==> config.mk <==
export PLATFORM = asap7
export DESIGN_NAME = reg_file_sb
export DESIGN_NICKNAME = d
export VERILOG_FILES = /design/src/rtl/reg_file_sb.sv
export SDC_FILE = /design/constraint.sdc
export NUM_CORES = 1
export LEC_CHECK = 0
export BUFFER_PORTS_ARGS = -buffer_cell BUFx4_ASAP7_75t_R
export CORE_UTILIZATION = 60
export CORNER = BC
export CTS_CLUSTER_DIAMETER = 20
export DETAILED_ROUTE_END_ITERATION = 10
export GPL_TIMING_DRIVEN = 0
export PLACE_DENSITY = 0.8
export REMOVE_ABC_BUFFERS = 1
export SYNTH_ARGS = -nofsm -noshare
export SYNTH_HDL_FRONTEND = slang
export SYNTH_SLANG_ARGS = --single-unit
==> constraint.sdc <==
# times in ps, capacitances in fF
create_clock -name clk -period 400 [get_ports clk]
set_clock_uncertainty 20 [all_clocks]
set_input_delay 20 -clock clk [delete_from_list [all_inputs] [get_ports clk]]
set_output_delay 20 -clock clk [all_outputs]
set_load 2 [all_outputs]
==> src/rtl/reg_file_sb.sv <==
// Parametrised register file: two combinational read ports, one write port,
// and a per-register busy scoreboard driven by a reserve handshake.
module reg_file_sb #(
  parameter int DATA_WIDTH = 8,
  parameter int ADDR_WIDTH = 4,
  parameter int ZERO_REG   = 0,
  parameter int BYPASS     = 1
) (
  input  logic                  clk,
  input  logic                  reset,
  input  logic [ADDR_WIDTH-1:0] RA1,
  input  logic [ADDR_WIDTH-1:0] RA2,
  output logic [DATA_WIDTH-1:0] data_out1,
  output logic [DATA_WIDTH-1:0] data_out2,
  output logic                  busy1,
  output logic                  busy2,
  input  logic [ADDR_WIDTH-1:0] WA,
  input  logic [DATA_WIDTH-1:0] data_in,
  input  logic                  write_enable,
  input  logic [ADDR_WIDTH-1:0] RSV_A,
  input  logic                  reserve_enable,
  output logic                  reserve_ok
);
  localparam int DEPTH = 1 << ADDR_WIDTH;
  localparam bit ZR    = (ZERO_REG != 0);
  localparam bit BP    = (BYPASS != 0);

  logic [DATA_WIDTH-1:0] r_mem [DEPTH];
  logic [DEPTH-1:0]      r_busy;

  logic w_wr_ok;
  logic w_rsv_zero;

  assign w_wr_ok    = write_enable && !(ZR && (WA == '0));
  assign w_rsv_zero = ZR && (RSV_A == '0);

  // A busy target is still grantable when its result lands on the same edge.
  assign reserve_ok = !reset && reserve_enable &&
                      (w_rsv_zero || !r_busy[RSV_A] || (write_enable && (WA == RSV_A)));

  always_ff @(posedge clk) begin
    if (reset) begin
      for (int i = 0; i < DEPTH; i++) r_mem[i] <= '0;
      r_busy <= '0;
    end else begin
      if (w_wr_ok) begin
        r_mem[WA]  <= data_in;
        r_busy[WA] <= 1'b0;
      end
      // Issued after the write so a same-address reservation keeps busy set.
      if (reserve_ok && !w_rsv_zero) r_busy[RSV_A] <= 1'b1;
    end
  end

  logic [1:0][ADDR_WIDTH-1:0] w_ra;
  logic [1:0][DATA_WIDTH-1:0] w_rd;
  logic [1:0]                 w_bsy;

  assign w_ra = {RA2, RA1};

  for (genvar p = 0; p < 2; p++) begin : g_rd
    always_comb begin
      w_rd[p] = r_mem[w_ra[p]];
      if (BP && w_wr_ok && (WA == w_ra[p])) w_rd[p] = data_in;
      if (ZR && (w_ra[p] == '0))            w_rd[p] = '0;
    end
    assign w_bsy[p] = r_busy[w_ra[p]];
  end

  assign data_out1 = w_rd[0];
  assign data_out2 = w_rd[1];
  assign busy1     = w_bsy[0];
  assign busy2     = w_bsy[1];
endmodule

==> reports/metrics.csv, run 1 <==
stage;metric;value;unit
cts;cts_tree;done;
global_routing;grt_pass1_wl;4740;um
detailed_routing;drtAntennaViolNets;0;
timing;hold_violations;0;
power_and_ir_drop;p_total;0.00141;W
logic_synthesis;synthFlopType;DFFHQNx1;
worst_setup_path;critPathLaunchType;input port;
detailed_routing;vias;10400;
logic_synthesis;synth_cell_types;27;
die;boundaryPins;47;
worst_setup_path;worstPathRequired;360;ps
die;initial_utilization;61.5;%
cts;clockBufferDepth;2;
detailed_routing;routedWlPerCell;2.85;um
detailed_routing;totalWireLength;3250;um
cts;cts_root_buffer;BUFx4;
global_routing;top_usage_layer;M2;
min_path;hold_path.class;in2reg;
logic_synthesis;synth-seq-cells;144;
logic_synthesis;avgSynthCellArea;0.122;um2
placement;postPlaceCellArea;123;um2
logic_synthesis;ys_seq_area_share;34.0;%
cts;cts_resized;0;
placement;dp.cells;1070;
cts;cts_setup_buffers;0;
cells_and_area;nNetsFinal;1050;
cts;clkSinkCount;144;
global_routing;globalRouteTotalUtil;14.5;%
logic_synthesis;syn_inst;1012;
cells_and_area;antennaDiodeCount;0;
min_path;worstHoldPathCells;4;
power_and_ir_drop;peakVddDrop;4.06;mV
timing;post-route-min-period;453;ps
timing;setup_violations;9;
detailed_routing;via_per_inst;9.17;
cts;h-tree-depth;4;
die;num_rows;52;
status;failed_checks;slew limit, setup timing;
cells_and_area;area_growth;6.48;%
detailed_routing;drc;0;
global_routing;use_m3;28.7;%
timing;hold_ws;0.0548;ps
worst_setup_path;cp_top_family;XOR/XNOR gates;
cells_and_area;register_area;42.0;um2
global_routing;grt_use_m4;4.25;%
flow_run;cap_violations;0;
timing;timing.final.crit_share;113;%
placement;gp_congestion;0.584;
global_routing;first_global_vias;8663;
status;status;complete, but fails checks;
detailed_routing;drtIter0Drc;449;
timing;finalMaxSlewViolations;114;
worst_setup_path;crit_chain;BUFx4 -> XNOR2x2 -> NAND2x1 -> NOR3x1 -> AO21x1 -> OA21x2 -> BUFx4;
min_path;hold_start;data_in[0];
global_routing;grt_util_m2;34.5;%
timing;rsz0062_at_grt;no;
placement;place_hpwl;1870;um
detailed_routing;first_pass_iters;4;
cells_and_area;design_area;132;um2
power_and_ir_drop;powerDensity;10700;nW/um2
timing;timing.fmax;2210;MHz
cells_and_area;drive_gt1_share;33.5;%
timing;slew_headroom;-70.4;%
cts;numCtsBuffers;17;
global_routing;grt_max_degree;146;
logic_synthesis;yosysTopAreaCell;DFFHQNx1;
worst_setup_path;worstSetupEndpointType;output pin;
timing;worst_pin_slew;545;ps
global_routing;grt.overflow.total;0;
worst_setup_path;path_buf_inv;2;
worst_setup_path;path_depth;7;
logic_synthesis;async_reset_ff_share;0;%
logic_synthesis;yosys-top-cells-area;DFFHQNx1 (34%), OA211x2 (13%), AO32x1 (13%);
logic_synthesis;synth_top_area_share;34.0;%
die;die_width;16.4;um
logic_synthesis;synth_area;124;um2
power_and_ir_drop;leakagePower;84.2;nW
placement;io_buffers;46;
die;dieHeight;16.4;um
worst_setup_path;crit_arrival;413;ps
logic_synthesis;yosysWarnings;1;
cts;worstSkewPairLatency;63;ps
cts;clk_pin_slew;13;ps
worst_setup_path;cpPeakStageDelay;72;ps
min_path;holdPathEnd;r_mem[13][0]$_SDFFCE_PN0P_;
die;coreArea;201;um2
timing;setup_slack;-53.0;ps
worst_setup_path;ff2ff_path_depth;6;
worst_setup_path;r2r_end;r_busy[2]$_SDFF_PP0_;
placement;dp_slack;61.9;ps
cells_and_area;multiInputGateArea;66.7;um2
worst_setup_path;reg2reg_from;r_busy[5]$_SDFF_PP0_;
worst_setup_path;r2r_slack;197;ps
cells_and_area;layoutNonFillerInstCount;1138;
worst_setup_path;slowest_stage;XNOR2x2;
worst_setup_path;crit_fanout;140;
worst_setup_path;path_class;in2out;
cells_and_area;num-fill-cells;1066;
worst_setup_path;crit_top_cell;BUFx4;
die;dieArea;267;um2
==> power breakdown <==
group	internal (W)	switching, W	total [W]
registers	0.000555	0.00000535	0.000560
logic	0.000134	0.000135	0.000268
clock network	0.000357	0.000222	0.000578
==> layout by cell type (no fill, tap or decap), types with 2 or more instances in the layout <==
| master | n |
|---|---|
| DFFHQNx1 | 144 |
| AND2x2 | 15 |
| OA21x2 | 20 |
| AO211x2 | 4 |
| BUFx12 | 2 |
| AO22x1 | 2 |
| BUFx2 | 39 |
| OR3x1 | 7 |
| AO32x1 | 142 |
| BUFx24 | 2 |
| XNOR2x2 | 7 |
| INVx1 | 159 |
| AO21x1 | 32 |
| NOR2x1 | 8 |
| OR2x2 | 5 |
| BUFx10 | 16 |
| NOR3x1 | 2 |
| AND4x1 | 2 |
| AOI21x1 | 16 |
| AND3x1 | 14 |
| INVx3 | 7 |
| OA211x2 | 143 |
| BUFx4 | 47 |
| OA33x2 | 32 |
| NAND2x1 | 159 |
| XOR2x2 | 5 |
==> how the worst max path moves through the flow <==
stage	from	endpoint	slack [ps]
2_1_floorplan	r_busy[1]$_SDFF_PP0_	reserve_ok	211
3_3_place_gp	RA2[0]	data_out2[7]	66
3_5_place_dp	RA2[0]	data_out2[6]	62
4_1_cts	RA2[0]	data_out2[6]	59
5_1_grt	RA2[0]	data_out2[6]	19
6_report	RA1[0]	data_out1[7]	-53
==> final cells by class <==
type,instances,share of cell area (%)
timing repair buffer,83,5.62
tap,104,2.30
multi-input combinational,617,50.7
clock buffer,24,3.78
clock inverter,7,0.388
sequential,144,31.9
inverter,159,5.28
==> per-layer routing <==
layer	routed length, um	vias up
M7	0	-
M6	1	0
M5	79	2
M4	597	103
M3	1550	1037
M2	1020	5525
M1	-	3769
==> flip-flops by register name, indices dropped and copies added (netlist names) <==
signal	flops
r_mem	128
r_busy	16
==> per-stage QoR <==
| stage | setup TNS, ps | util (%) |
|---|---|---|
| 6_report | -440 | 65.5 |
| 2_1_floorplan | 0 | - |
| 5_1_grt | 0 | 65.5 |
| 4_1_cts | 0 | 65.5 |
| 3_5_place_dp | 0 | 61.4 |
| 3_3_place_gp | 0 | 61.4 |
==> cell usage after synthesis, types with 8 or more instances <==
cell type  count
INVx1        159
NAND2x1      159
DFFHQNx1     144
OA211x2      143
AO32x1       142
BUFx2         66
AO21x1        32
OA33x2        32
OA21x2        20
BUFx3         17
AOI21x1       16
AND2x2        15
AND3x1        14
NOR2x1         8
==> cells by family (layout without fill, tap and decap cells) <==
kind of cell	after synthesis	in the layout	synth area share, %
compound gates	392	392	37.2
buf+inv	251	273	12.0
simple gates	213	213	15.2
flops	144	144	34.0
xor+xnor	12	12	1.56
==> worst reg2reg max path: cells and delay by family, from the launching register on <==
family | cells | stage delay [ps]
flip-flops | 1 | 46
AND/OR/NAND/NOR | 1 | 21
AO/OA/AOI/OAI | 4 | 96
buffers and inverters | 1 | 14
==> timing repair <==
item,in CTS,in global routing
endpoints found under the setup margin,0,0
hold buffers,37,0
endpoints found under the hold margin,144,0
Power figures use the tool's default switching activity.
==> run 2, diff against run 1 <==
--- a/config.mk
+++ b/config.mk
@@ -11,7 +11,7 @@
 export CTS_CLUSTER_DIAMETER = 20
 export DETAILED_ROUTE_END_ITERATION = 10
 export GPL_TIMING_DRIVEN = 0
-export PLACE_DENSITY = 0.8
+export PLACE_DENSITY_LB_ADDON = 0.2
 export REMOVE_ABC_BUFFERS = 1
 export SYNTH_ARGS = -nofsm -noshare
 export SYNTH_HDL_FRONTEND = slang
==> run 2 against run 1 <==
Compared with the run above:
- the run now ends clean
- highest routed layer unchanged
- clock power is 6.7% higher
- global-route usage increased by 0.35 points
- wire length rose by 2.2%
- utilization increased by 0.76 points
- worst setup slack improved by 130 ps
- final cell count rose by 0.18%
- clock-buffer cell count rose by 3
==> reports/metrics.csv, run 2 (synthesized netlist as in run 1, its figures left out) <==
stage;metric;value;unit
cts;h-tree-depth;4;
cts;clk_pin_slew;12;ps
timing;rsz0062_at_grt;no;
cells_and_area;area_growth;7.71;%
placement;place_hpwl;1910;um
worst_setup_path;worstPathRequired;360;ps
global_routing;grt_max_degree;146;
status;status;finished clean;
placement;io_buffers;46;
detailed_routing;routedWlPerCell;2.91;um
cts;worstSkewPairLatency;63;ps
worst_setup_path;crit_fanout;53;
cells_and_area;largest_reg_flops;128;
worst_setup_path;crit_arrival;284;ps
timing;hold_violations;0;
die;dieHeight;16.4;um
timing;timing.final.crit_share;81.0;%
min_path;hold_start;data_in[7];
cells_and_area;reg_top3;r_mem (128), r_busy (16);
global_routing;first_global_vias;8747;
placement;dp_slack;59.2;ps
detailed_routing;drtAntennaViolNets;0;
cts;numCtsBuffers;17;
timing;post-route-min-period;324;ps
cells_and_area;nNetsFinal;1052;
placement;gp_congestion;0.574;
worst_setup_path;reg2reg_from;r_busy[1]$_SDFF_PP0_;
detailed_routing;via_per_inst;9.22;
min_path;hold_path.class;in2reg;
die;boundaryPins;47;
die;coreArea;201;um2
detailed_routing;first_pass_iters;4;
global_routing;grt.overflow.total;0;
global_routing;globalRouteTotalUtil;14.8;%
die;initial_utilization;61.5;%
worst_setup_path;critPathLaunchType;input port;
detailed_routing;drtIter0Drc;429;
timing;timing.fmax;3090;MHz
timing;setup_violations;0;
timing;worst_pin_slew;198;ps
min_path;holdPathEnd;r_mem[8][7]$_SDFFCE_PN0P_;
power_and_ir_drop;leakagePower;85.8;nW
min_path;worstHoldPathCells;4;
cells_and_area;drive_gt1_share;33.6;%
cts;hold_buffers;35;
die;die_width;16.4;um
power_and_ir_drop;peakVddDrop;3.65;mV
cts;cts_tree;done;
die;num_rows;52;
power_and_ir_drop;powerDensity;10800;nW/um2
timing;slew_headroom;38.1;%
timing;setup_slack;76.2;ps
power_and_ir_drop;p_total;0.00143;W
cts;cts_resized;0;
flow_run;cap_violations;0;
cts;clkSinkCount;144;
worst_setup_path;r2r_end;r_busy[5]$_SDFF_PP0_;
die;dieArea;267;um2
worst_setup_path;ff2ff_path_depth;6;
worst_setup_path;worstSetupEndpointType;output pin;
detailed_routing;vias;10500;
cells_and_area;design_area;133;um2
timing;setup-tns-final;0;ps
placement;postPlaceCellArea;123;um2
timing;finalMaxSlewViolations;0;
cells_and_area;antennaDiodeCount;0;
detailed_routing;totalWireLength;3320;um
cts;cts_setup_buffers;0;
global_routing;grt_pass1_wl;4860;um
worst_setup_path;path_class;in2out;
cts;clockBufferDepth;2;
detailed_routing;drc;0;
worst_setup_path;r2r_slack;195;ps
cts;cts_root_buffer;BUFx4;
cells_and_area;regMostFlops;r_mem;
cells_and_area;layout_common_cells;INVx1 (159), NAND2x1 (159), DFFHQNx1 (144);
[run 2: cell count changes in the layout (fill, tap and decap cells not counted), sizes merged]
cell / before / now
BUF: 107 / 112
INV: 166 / 163
[run 2: final cells by class]
| cell class | count | area, um2 |
|---|---|---|
| inverters | 159 | 6.95 |
| multi-input cells | 617 | 66.7 |
| repair buffers | 85 | 8.53 |
| fillers | 1074 | 67.8 |
| clock inverters | 4 | 0.365 |
| flip-flops and latches | 144 | 42.0 |
| clock buffers | 27 | 5.51 |
| well taps | 104 | 3.03 |
[run 2: power breakdown]
part | internal (W) | switching, W | leakage (nW) | total [W]
Sequential | 0.000555 | 0.00000538 | 23.7 | 0.000560
Combinational | 0.000119 | 0.000136 | 56.6 | 0.000255
Clock | 0.000391 | 0.000225 | 5.53 | 0.000617
[run 2: worst max-delay path, cell delays in order]
cell,delay (ps)
BUFx4,32
BUFx16f,31
BUFx16f,32
OA211x2,40
OA33x2,29
AO21x1,15
OA21x2,13
BUFx4,19
[run 2: per-stage QoR]
stage                     instances  util [%]  hold slack (ps)
final                          1140      66.3            0.397
after global routing           1140      66.3            0.405
after CTS                      1136      65.6            0.562
after detailed placement       1070      61.4             25.4
after global placement         1070      61.4             24.9
after floorplan                 920         -             5.21
[run 2: worst max path at each step]
| stage | start | cells after the start | end |
|---|---|---|---|
| floorplan | r_busy[1]$_SDFF_PP0_ | 5 | reserve_ok |
| global placement | RA2[0] | 6 | data_out2[7] |
| detailed placement | RA2[0] | 6 | data_out2[7] |
| CTS | RA2[0] | 6 | data_out2[7] |
| global route | RA2[1] | 7 | data_out2[1] |
| finish | RA1[0] | 8 | data_out1[2] |
[run 2: per-layer routing]
metal / part of all wire [%] / vias up / wire (um) / track usage [%]
M1: - / 3773 / - / -
M2: 33 / 5692 / 1080 / 34.5
M3: 50 / 957 / 1650 / 30.5
M4: 15 / 84 / 500 / 4.00
M5: 2.5 / 2 / 83 / 3.03
M6: 0.030 / 0 / 1 / 0
M7: 0 / - / 0 / 0
